$ cat src/rtl/i2s_tx_ctrl.sv
// i2s_tx_ctrl: I2S (Philips format) transmit sequencer.
// Buffers stereo pairs in a small FIFO, derives BCLK/LRCLK from clk and
// serialises one FIFO pair per frame, MSB first, one BCLK after LRCLK moves.
//
// Handshake (s_valid/s_ready): a pair transfers on every clk edge where
// s_valid && s_ready. s_ready depends only on the registered fifo_level,
// never on s_valid or on a same-cycle pop. The upstream must hold s_valid
// and the sample values stable until the transfer happens.
//
// All serial outputs are registered and aligned with the bit counters: the
// first clk of a frame shows k = 0, div_cnt = 0, bclk low and the left MSB.
module i2s_tx_ctrl #(
  parameter int DATA_W     = 24,
  parameter int SLOT_W     = 32,
  parameter int BCLK_DIV   = 4,
  parameter int FIFO_DEPTH = 4
) (
  input  logic                              clk,
  input  logic                              reset,
  input  logic                              enable,
  input  logic                              s_valid,
  output logic                              s_ready,
  input  logic [DATA_W-1:0]                 s_left,
  input  logic [DATA_W-1:0]                 s_right,
  output logic                              bclk,
  output logic                              lrclk,
  output logic                              sdata,
  output logic                              underrun,
  output logic [$clog2(FIFO_DEPTH+1)-1:0]   fifo_level,
  output logic                              busy,
  output logic                              dbg_state
);

  localparam int AW = $clog2(FIFO_DEPTH);
  localparam int LW = $clog2(FIFO_DEPTH + 1);
  localparam int DW = $clog2(BCLK_DIV);
  localparam int KW = $clog2(2 * SLOT_W);

  localparam logic [DW-1:0] DIV_LAST   = DW'(BCLK_DIV - 1);
  localparam logic [DW-1:0] DIV_HALF   = DW'(BCLK_DIV / 2);
  localparam logic [KW-1:0] K_LAST     = KW'(2 * SLOT_W - 1);
  localparam logic [KW-1:0] K_LR_RISE  = KW'(SLOT_W - 1);
  localparam logic [KW-1:0] K_LR_LAST  = KW'(2 * SLOT_W - 2);
  localparam logic [KW-1:0] K_SLOT     = KW'(SLOT_W);
  localparam logic [KW-1:0] K_DATA     = KW'(DATA_W);
  localparam logic [KW:0]   K_R_END    = (KW+1)'(SLOT_W + DATA_W);
  localparam logic [LW-1:0] LEVEL_FULL = LW'(FIFO_DEPTH);

  typedef enum logic {
    ST_IDLE = 1'b0,
    ST_RUN  = 1'b1
  } state_t;

  state_t              state, state_n;
  logic [DW-1:0]       div_cnt, div_n;
  logic [KW-1:0]       k_cnt, k_n;
  logic                pop;        // frame start: consume one pair
  logic                pop_eff;    // frame start with data available
  logic                push;
  logic                fifo_empty;
  logic [DATA_W-1:0]   mem_l [FIFO_DEPTH];
  logic [DATA_W-1:0]   mem_r [FIFO_DEPTH];
  logic [AW-1:0]       wr_ptr, rd_ptr;
  logic [DATA_W-1:0]   head_l, head_r;
  logic [DATA_W-1:0]   shadow_l, shadow_r;
  logic [DATA_W-1:0]   lshift, rshift;
  logic                sdata_n;

  assign fifo_empty = (fifo_level == '0);
  assign s_ready    = (fifo_level < LEVEL_FULL);
  assign push       = s_valid && s_ready;
  assign pop_eff    = pop && !fifo_empty;
  assign head_l     = mem_l[rd_ptr];
  assign head_r     = mem_r[rd_ptr];
  assign busy       = (state == ST_RUN);
  assign dbg_state  = state;

  // Next-state logic: divider, bit counter, frame-boundary enable sampling.
  always_comb begin
    state_n = state;
    div_n   = div_cnt;
    k_n     = k_cnt;
    pop     = 1'b0;
    case (state)
      ST_IDLE: begin
        div_n = '0;
        k_n   = '0;
        if (enable) begin
          state_n = ST_RUN;
          pop     = 1'b1;
        end
      end
      ST_RUN: begin
        if (div_cnt == DIV_LAST) begin
          div_n = '0;
          if (k_cnt == K_LAST) begin
            k_n = '0;
            if (enable) pop = 1'b1;
            else        state_n = ST_IDLE;
          end else begin
            k_n = k_cnt + KW'(1);
          end
        end else begin
          div_n = div_cnt + DW'(1);
        end
      end
      default: state_n = ST_IDLE;
    endcase
  end

  // Serial data bit for the upcoming clk; changes only at BCLK falling edges.
  always_comb begin
    sdata_n = sdata;
    lshift  = shadow_l << k_n;
    rshift  = shadow_r << (k_n - K_SLOT);
    if (state_n == ST_IDLE) begin
      sdata_n = 1'b0;
    end else if (div_n == '0) begin
      if (k_n == '0)
        sdata_n = pop_eff ? head_l[DATA_W-1] : 1'b0;
      else if (k_n < K_DATA)
        sdata_n = lshift[DATA_W-1];
      else if ((k_n >= K_SLOT) && ({1'b0, k_n} < K_R_END))
        sdata_n = rshift[DATA_W-1];
      else
        sdata_n = 1'b0;
    end
  end

  // Control state, counters, registered pin outputs and shadow samples.
  always_ff @(posedge clk or posedge reset) begin
    if (reset) begin
      state    <= ST_IDLE;
      div_cnt  <= '0;
      k_cnt    <= '0;
      bclk     <= 1'b0;
      lrclk    <= 1'b0;
      sdata    <= 1'b0;
      underrun <= 1'b0;
      shadow_l <= '0;
      shadow_r <= '0;
    end else begin
      state    <= state_n;
      div_cnt  <= div_n;
      k_cnt    <= k_n;
      bclk     <= (state_n == ST_RUN) && (div_n >= DIV_HALF);
      lrclk    <= (state_n == ST_RUN) && (k_n >= K_LR_RISE) && (k_n <= K_LR_LAST);
      sdata    <= sdata_n;
      underrun <= pop && fifo_empty;
      if (pop) begin
        shadow_l <= pop_eff ? head_l : '0;
        shadow_r <= pop_eff ? head_r : '0;
      end
    end
  end

  // FIFO pointers and occupancy; push and pop in one clk cancel out.
  always_ff @(posedge clk or posedge reset) begin
    if (reset) begin
      wr_ptr     <= '0;
      rd_ptr     <= '0;
      fifo_level <= '0;
    end else begin
      if (push)    wr_ptr <= wr_ptr + AW'(1);
      if (pop_eff) rd_ptr <= rd_ptr + AW'(1);
      case ({push, pop_eff})
        2'b10:   fifo_level <= fifo_level + LW'(1);
        2'b01:   fifo_level <= fifo_level - LW'(1);
        default: fifo_level <= fifo_level;
      endcase
    end
  end

  // FIFO storage; contents are don't-care until written.
  always_ff @(posedge clk) begin
    if (push) begin
      mem_l[wr_ptr] <= s_left;
      mem_r[wr_ptr] <= s_right;
    end
  end

endmodule
$ cat config.mk
export PLATFORM = asap7
export DESIGN_NAME = i2s_tx_ctrl
export DESIGN_NICKNAME = d
export VERILOG_FILES = /design/src/rtl/i2s_tx_ctrl.sv
export SDC_FILE = /design/constraint.sdc
export NUM_CORES = 1
export LEC_CHECK = 0
export ABC_AREA = 1
export BUFFER_PORTS_ARGS = -buffer_cell BUFx2_ASAP7_75t_R
export CORE_MARGIN = 2
export CORE_UTILIZATION = 35
export CORNER = BC
export CTS_CLUSTER_SIZE = 14
export DETAILED_ROUTE_END_ITERATION = 10
export PLACE_DENSITY = 0.6
export SYNTH_ARGS = -nofsm -noshare
export SYNTH_HDL_FRONTEND = slang
export SYNTH_SLANG_ARGS = --single-unit
$ cat constraint.sdc
# times in ps, capacitances in fF
create_clock -name clk -period 463 [get_ports clk]
set_input_delay 0 -clock clk [delete_from_list [all_inputs] [get_ports clk]]
set_output_delay 0 -clock clk [all_outputs]
set_load 2 [all_outputs]
==> impl.org, run 1 <==
** Run status
- The run finished, with violations left.
- The final reports fail on hold timing.

** Worst setup path
- Endpoint arrival time on the critical path :: 373 ps
- Critical register-to-register path startpoint :: bclk
- Count of cells along the worst register-to-register path :: 9
- Slowest cell on crit path :: NAND2x2_ASAP7_75t_R
- Critical path endpoint category :: flip-flop
- Kind of start point of the critical path :: flip-flop
- The endpoint identified for the worst register-to-register timing path is fifo_level[0].
- The setup check on the worst reg-to-reg path leaves a slack of 143 ps.
- Most frequent cell on the critical path :: NOR2x2_ASAP7_75t_R
- Of all nets on the critical path, the largest fanout is 51.
- Start-to-end type of the worst setup path :: flip-flop to flip-flop
- The largest single stage delay on the critical path is 67 ps.
- At the worst endpoint, the required time is 516 ps.
- Critical path, cell by cell :: NOR2x2 -> NAND3x2 -> NOR2x2 -> AOI21x1 -> NOR2x2 -> NAND2x2 -> NAND2x1 -> NAND2x1 -> XOR2x2

** Placement
- Cell total after placement :: 1430
- Gp weighted congestion :: 0.540
- Input and output buffers added on the ports amount to 61.
- Timing analysis after detailed placement gives a worst setup slack of 146 ps.
- Once detailed placement completed, the half-perimeter wirelength came to 2060 um.

** Timing
- Once routing completed, OpenROAD measured the worst setup slack at 143 ps.
- The worst path in the final design needs a cycle of 320 ps, including I/O delays and setup.
- Worst-case hold slack :: -8.11 ps
- Timing would allow up to 3.12 GHz.
- Clock skew after layout :: 6.19 ps
- Sum of negative setup slack :: 0 ps
- In the finished design, the share of the clock period the worst path needs comes to 69.2%.
- Max-slew violation total from the final report :: 0
- At the pin with the least slew margin, the transition time is 247 ps.
- Setup repair after global routing missed its margin :: no
- Headroom to the max-slew limit came out at 22.7%.
- The count of endpoints failing hold in the final timing report was 4.
- Setup violations remaining at the end of the flow were counted as 0.

** Routing
- Summing over every cut layer, the via total after detailed routing is 11800.
- The first routing iteration left 193 violations.
- The pre-antenna-repair detailed-routing pass consisted of 4 iterations.
- Vias per Instance :: 6.71
- Mean routed wirelength per cell :: 1.98 um
- The detail route stage leaves a number of antenna-violating nets equal to 0.
- For this run, design rule violations remaining after detail routing come to 0.
- For this block, the routed nets add up to 3490 um of wire.

** CTS
- Counting every sink on the clock net gives 258.
- Clock-pin slew was measured on the worst setup and hold paths at 11 ps.
- The later pin in the worst-skew pair is clocked with a latency of 68 ps.
- Post-CTS repair changed the size of 0 cells.
- H-Tree Depth :: 1
- CTS Buf Count :: 22
- TritonCTS built the clock tree.
- Clock root buffer :: BUFx8_ASAP7_75t_R
- Maximum number of buffers from clock root to sink :: 3

** Floorplanning
- Initial core utilization :: 35.6%
- From bottom edge to top edge, the die measures 25.9 um.
- Die area :: 673 um^2
- Die width :: 25.9 um
- Row generation in the floorplan step produced 80 rows.
- The core region is 472 um^2.
- Number of I/O pins :: 62

** Global route
- Global routing finished with a remaining overflow of 0.
- Maximum number of pins on one net before global-route repair :: 99
- Aggregate global-route resource usage :: 6.15%
- The number of global-route vias before repair came to 11100.
- First-pass GRT wire length :: 5590 um

** Logic synthesis
- The share of the Yosys chip area taken by registers is 48.1%.
- After synthesis, the cell types taking the most area are DFFHQNx1_ASAP7_75t_R, AO21x1_ASAP7_75t_R, DFFASRHQNx1_ASAP7_75t_R.
- Distinct cells, synth :: 25
- The cell count after synthesis came out at 1223.
- For this run, the number of Yosys warnings is 1.
- Summing every instance area after synthesis gives 168 um^2.
- Fraction of post-synthesis cell area in the top cell type by area :: 33.3%
- The largest total area in the synthesized netlist belongs to DFFHQNx1_ASAP7_75t_R.
- Post-synthesis register bit count :: 258
- Syn_area_per_cell :: 0.138 um^2

** Power
- Share of total power consumed by net switching :: 26.0%
- Net switching component of the power :: 0.855 mW
- For this design the static power due to leakage is 119 nW.
- VDD sags by at most 0.00617 V.
- Sequential fraction of design power :: 49.8%
- Comb power frac :: 26.9%
- Internal Dissipation :: 2.44 mW
- Power per standard cell area :: 16100 nW/um^2
- Clock network fraction of design power :: 23.3%

** Cells and area
- Share of cells above drive strength 1 :: 33.7%
- The count of cells in the finished layout, fillers not included, comes to 1764.
- Area added between synthesis and finish :: 21.7%
- In the final design database the tool counted 1647 nets.
- The layout has 2383 filler cells.
- 0 antenna diodes ended up in the layout.

** Hold path
- The worst hold path belongs to the class input port to async pin.

** Run
- Max-cap violations in this run came to 0.
==> metrics by stage <==
step	util (%)	cell area [um^2]	hold WS (ps)	power (mW)
3_5_place_dp	37.1	175	20.0	2.41
4_1_cts	43.3	204	-25.5	3.29
5_1_grt	43.4	205	-1.61	3.39
3_3_place_gp	37.0	175	19.7	2.40
6_report	43.4	205	-8.11	3.29
2_1_floorplan	-	171	3.58	2.34
==> cell usage in the layout, fill, tap and decap left out, drive strengths merged <==
cell type / synthesis / final
TIEHI: 1 / 66
XOR2: 6 / 6
NAND3: 5 / 5
AO21: 348 / 348
AOI21: 28 / 28
OA21: 100 / 100
INV: 37 / 37
XNOR2: 1 / 1
BUF: 94 / 409
DFFASRHQN: 66 / 66
OR2: 3 / 3
OR5: 2 / 2
CKINVDC: 0 / 1
DFFHQN: 192 / 192
OAI21: 73 / 73
AND3: 4 / 4
AND2: 5 / 5
NOR2: 130 / 130
NAND2: 125 / 125
OR4: 3 / 3
==> worst max-delay path by stage <==
stage,slack (ps),start,cells after the start,endpoint
after floorplan,227,bclk,13,sdata
after global placement,151,bclk,9,fifo_level[0]
after detailed placement,146,bclk,9,fifo_level[0]
after CTS,142,bclk,9,fifo_level[0]
after global routing,129,bclk,9,fifo_level[0]
final,143,bclk,9,fifo_level[0]
==> critical path: cells and delay by family (launching register included) <==
kind            cells  cell delay [ps]
compound gates      1               23
simple gates        7              194
flops               1               53
xor+xnor            1               28
==> timing repair <==
action	in CTS	in global routing
setup buffers	0	0
hold buffers	293	8
hold endpoints to repair	264	31
==> sequential cells by signal (all words and copies together) (netlist names), 2 cells and up <==
name / cells
wr_ptr: 2
rd_ptr: 2
k_cnt: 6
shadow_r: 24
mem_r: 96
fifo_level: 3
shadow_l: 23
mem_l: 96
==> synth_stat cells <==
master and count:
OR2x2_ASAP7_75t_R 3, BUFx2_ASAP7_75t_R 86, AOI21x1_ASAP7_75t_R 28, BUFx3_ASAP7_75t_R 6
DFFASRHQNx1_ASAP7_75t_R 66, AO21x1_ASAP7_75t_R 348, OAI21x1_ASAP7_75t_R 73, AND2x2_ASAP7_75t_R 5
NAND2x2_ASAP7_75t_R 1, BUFx4f_ASAP7_75t_R 2, INVx2_ASAP7_75t_R 4, OR5x1_ASAP7_75t_R 2
NAND3x2_ASAP7_75t_R 1, NAND2x1_ASAP7_75t_R 124, OR4x1_ASAP7_75t_R 3, XOR2x2_ASAP7_75t_R 6
TIEHIx1_ASAP7_75t_R 1, NOR2x1_ASAP7_75t_R 127, NAND3x1_ASAP7_75t_R 4, NOR2x2_ASAP7_75t_R 3
AND3x1_ASAP7_75t_R 4, DFFHQNx1_ASAP7_75t_R 192, INVx1_ASAP7_75t_R 33, XNOR2x2_ASAP7_75t_R 1
OA21x2_ASAP7_75t_R 100
==> area by class of cell <==
| cell class | instances | area [um^2] | share of cell area, % |
|---|---|---|---|
| inverter | 37 | 1.71 | 0.833 |
| sequential | 258 | 81.0 | 39.5 |
| tie | 66 | 2.89 | 1.41 |
| multi-input combinational | 833 | 78.7 | 38.4 |
| clock buffer | 32 | 7.60 | 3.71 |
| tap | 160 | 4.67 | 2.28 |
| timing repair buffer | 377 | 28.1 | 13.7 |
| clock inverter | 1 | 0.321 | 0.157 |
==> per-layer routing <==
layer	track usage, %	routed length [um]	vias up
M2	15.4	1550	6589
M7	0	0	-
M4	1.06	195	65
M6	0	0	0
M5	1.37	92	0
M3	12.1	1650	391
M1	-	-	4791
==> power by group through the flow <==
stage                     logic, mW  clock network [mW]  registers, mW
final                         0.886               0.765           1.64
after global placement        0.743                   0           1.66
after floorplan               0.699                   0           1.64
after global routing          0.929               0.801           1.66
after CTS                     0.880               0.774           1.64
after detailed placement      0.748                   0           1.66
==> logic make-up (layout without fill, tap and decap cells) <==
logic type	after synthesis	in the layout	share of synthesized area, %
compound gates	549	549	31.1
simple gates	277	277	14.9
flops	258	258	48.1
buf+inv	131	447	5.17
xor+xnor	7	7	0.667
other cells	1	66	0.0260
Note: power is estimated with default switching activity, not from simulation.
==> run 2: changes to the inputs <==
--- a/config.mk
+++ b/config.mk
@@ -5,7 +5,7 @@
 export SDC_FILE = /design/constraint.sdc
 export NUM_CORES = 1
 export LEC_CHECK = 0
-export ABC_AREA = 1
+export ABC_AREA = 0
 export BUFFER_PORTS_ARGS = -buffer_cell BUFx2_ASAP7_75t_R
 export CORE_MARGIN = 2
 export CORE_UTILIZATION = 35
==> constraint.sdc (replaced) <==
# times in ps, capacitances in fF
create_clock -name clk -period 310 [get_ports clk]
set_input_delay 0 -clock clk [delete_from_list [all_inputs] [get_ports clk]]
set_output_delay 0 -clock clk [all_outputs]
set_load 2 [all_outputs]
==> run 2 against run 1 <==
  * The run now ends clean
  * First-iteration DRC count rose by 20%
  * Highest routed layer unchanged
  * Cell count increased by 4.6%
  * Sequential cell count unchanged
  * Synthesized cell count up 4.3%
  * Via count rose by 1.3%
  * Clock-buffer cell count is 2 higher
  * Synthesized area is 2.3% higher
  * Register-to-register slack got worse by 130 ps
  * Core utilization rose by 0.36 points
  * Non-clock buffer count up 25
  * Critical path depth decreased by 2
  * Critical path type unchanged
  * Largest power group unchanged
==> impl.org, run 2 <==
** Power
- In this run, the clock network consumes 44.6% of the power.
- VDD sags by at most 0.00466 V.
- Sequential fraction of design power :: 47.3%
- Combinational logic burns 8.0% of the power.
- Summed over all nets, the switching power comes to 0.586 mW.
- Internal Dissipation :: 2.00 mW
- Share of total power consumed by net switching :: 22.6%
- Power per standard cell area :: 12300 nW/um^2
- The analysis attributes to cell leakage a power of 137 nW.

** Global route
- In the global route stage, M3 resource usage came out at 13.0%.
- GRT Max-Usage Layer :: M2
- Global routing usage on M4 :: 0.984%
- Across every metal layer, demand over resource in global routing totals 6.22%.
- Global routing M2 resource utilization :: 14.7%
- The first global-routing pass estimated 5660 um of wire.
- The number of global-route vias before repair came to 11300.
- Maximum number of pins on one net before global-route repair :: 73
- Global route overflow :: 0

** CTS
- Clock slew at reported path FFs :: 11 ps
- H-Tree Depth :: 1
- Once the clock tree was built, the resizer swapped 0 gates to a different size.
- The clock reaches the later pin of the worst-skew pair after 68 ps.
- Sink count of the clock tree :: 258
- Post-CTS timing repair inserted 0 buffers for setup.
- CTS tree :: built
- Maximum number of buffers from clock root to sink :: 3
- Clock root buffer :: BUFx8_ASAP7_75t_R
- CTS Buf Count :: 22
- Buffers inserted to repair hold after CTS numbered 302.

** Cells and area
- In the layout the commonest cells are BUFx2_ASAP7_75t_R, AO21x1_ASAP7_75t_R, DFFHQNx1_ASAP7_75t_R.
- Largest registers ranked by flip-flop count :: mem_l x96, mem_r x96, shadow_r x24
- From synthesis to final layout, the design area changed by 22.7%.
- Share of cells above drive strength 1 :: 41.2%
- The repair_antennas step left the layout with diodes totalling 0.
- Most frequent standard cell in the layout excluding fill and tap cells :: BUFx2_ASAP7_75t_R
- Counting the fill cells in the layout gives 2366.
- In the final design database the tool counted 1724 nets.

** Logic synthesis
- For this run, the leading register cell type out of synthesis is DFFHQNx1_ASAP7_75t_R.
- YS warnings :: 1
- Counting flops and latches in the post-synthesis netlist gives 258.
- Counting distinct cell types in the post-synthesis netlist gives 39.
- Post-synth top cells :: AO21x1_ASAP7_75t_R, DFFHQNx1_ASAP7_75t_R, NOR2x1_ASAP7_75t_R
- Post-synthesis cell type with the largest combined area :: DFFHQNx1_ASAP7_75t_R
- Syn_area_per_cell :: 0.135 um^2
- Most frequently used cell type in the post-synthesis netlist :: AO21x1_ASAP7_75t_R
- In the synthesized netlist the async set-or-reset flop fraction comes to 25.6%.
- After synthesis, the largest area contributor takes up 32.5% of total cell area.
- Sequential cells were found to cover 47.0% of the synthesized design area.
- After synthesis, the cell types taking the most area are DFFHQNx1_ASAP7_75t_R, DFFASRHQNx1_ASAP7_75t_R, AO21x1_ASAP7_75t_R.
- Syn Inst Count :: 1275
- Post-synthesis cell area :: 172 um^2

** Timing
- In this run the tightest slew margin relative to its limit is 56.9%.
- Final hold violation count :: 0
- Based on the critical path, the design can be clocked at up to 3.37 GHz.
- The max-slew violation count came to 0.
- Setup total negative slack on the finished layout was measured at 0 ps.
- Setup violations remaining at the end of the flow were counted as 0.
- Worst slew pin tran :: 138 ps
- In the finished design, the share of the clock period the worst path needs comes to 95.6%.
- Setup repair after global routing missed its margin :: no
- Clock skew after layout :: 6.47 ps
- Final critical-path required period :: 296 ps
- Setup WS post-layout :: 13.6 ps

** Worst setup path
- For the worst setup path, the data arrival time is 346 ps.
- Slowest cell on crit path :: DFFASRHQNx1_ASAP7_75t_R
- Max Fanout on Critical Path :: 26
- The worst setup path is of the flip-flop to flip-flop kind.
- By instance count, the cell type seen most on the critical path is NOR2x1_ASAP7_75t_R.
- STA puts the critical path data required time at 360 ps.
- Traced cell by cell, the critical path runs through OR5x1 -> OR3x1 -> NOR2x1 -> NOR2x1 -> OR3x2 -> BUFx6f -> OAI22x1.
- CP peak stage delay :: 64 ps
- Grouping stages by cell kind, the critical path spends the most delay in simple AND/OR/NAND/NOR gates.
- Number of buffers and inverters on the critical path :: 1
- Critical path endpoint category :: flip-flop
- STA classifies the critical path startpoint as a flip-flop.

** Routing
- The final layout contains routed wiring with a total length of 3530 um.
- The routed layout has 12000 vias.
- Detailed-route DRC error count :: 0
- After detailed routing, the average wire length per cell comes to 1.91 um.
- Dividing the detail-routed via count by the number of cells gives 6.50.
- Once detail routing completed, the nets flagged for antenna violations numbered 0.
- Detailed-routing iteration count for the pre-antenna-repair pass :: 4
- In this run, the number of DRC markers left after iteration 0 of detailed routing was 231.

** Placement
- DP Wirelength :: 2290 um
- Place WS :: 23.3 ps
- Input and output buffers added on the ports amount to 61.
- Gp weighted congestion :: 0.553

** Floorplanning
- Die width :: 26.2 um
- The die is 26.2 um tall.
- Initial core utilization :: 35.7%
- Rows :: 81
- The floorplan step defined a die boundary enclosing 686 um^2.
- During I/O placement, the number of pins put on the boundary was 62.
- The core region is 483 um^2.

** Hold path
- In this run the worst hold path is classified as input port to flip-flop.

** Run
- MaxCap Viol Count :: 0

** Run status
- Result of the run :: complete, no violations
-- run 2: logic make-up after synthesis --
family,count (synthesis),share of synthesized area (%)
compound gates,431,25.8
xor+xnor,12,1.13
buf+inv,213,7.42
flops,258,47.0
other cells,1,0.0254
simple gates,360,18.6
-- run 2: metrics by stage --
stage | utilization, % | power [mW] | area, um^2 | instances | hold slack, ps
after global placement | 37.5 | 1.40 | 181 | 1508 | 19.6
after global routing | 43.7 | 2.65 | 211 | 1845 | 5.31
after CTS | 43.7 | 2.61 | 211 | 1845 | 2.63
final | 43.7 | 2.59 | 211 | 1845 | 7.52
after floorplan | - | 1.36 | 175 | 1340 | 3.58
after detailed placement | 37.5 | 1.40 | 181 | 1508 | 19.7
-- run 2: final cells by class --
cell class / count / area (um^2) / share of cell area [%]
Tie cell: 66 / 2.89 / 1.37
Clock inverter: 1 / 0.321 / 0.152
Clock buffer: 34 / 7.74 / 3.66
Sequential cell: 258 / 81.0 / 38.3
Multi-Input combinational cell: 803 / 78.5 / 37.2
Tap cell: 162 / 4.72 / 2.24
Timing Repair Buffer: 402 / 30.7 / 14.6
Inverter: 119 / 5.34 / 2.53
-- run 2: worst min-delay path, delay by kind of cell --
kind	cells	cell delay [ps]
AO/OA/AOI/OAI	1	15
buffers and inverters	6	73
-- run 2: final timing paths --
path | start | end | slack [ps] | cells after the start
worst max-delay path | div_cnt[0] | shadow_l[12] | 14 | 7
max in group asynchronous | reset | shadow_l[0] | 241 | 8
worst min register to register | shadow_l[8] | shadow_l[8] | 39 | 1
worst min-delay path | s_left[7] | mem_l[0][7] | 8 | 7
min in group asynchronous | reset | shadow_r[0] | 8 | 8
worst max register to register | div_cnt[0] | shadow_l[12] | 14 | 7
-- run 2: power groups by stage --
| stage | Clock, mW | Sequential (mW) | Combinational (mW) |
|---|---|---|---|
| finish | 1.16 | 1.22 | 0.208 |
| CTS | 1.17 | 1.23 | 0.209 |
| global route | 1.21 | 1.22 | 0.220 |
| floorplan | 0 | 1.26 | 0.100 |
| global placement | 0 | 1.26 | 0.140 |
| detailed placement | 0 | 1.26 | 0.139 |
-- run 2: metal layers --
layer | vias to the layer above | wire length, um
M1 | 4946 | -
M2 | 6562 | 1500
M3 | 400 | 1740
M4 | 80 | 190
M5 | 0 | 105
M6 | 0 | 0
M7 | - | 0
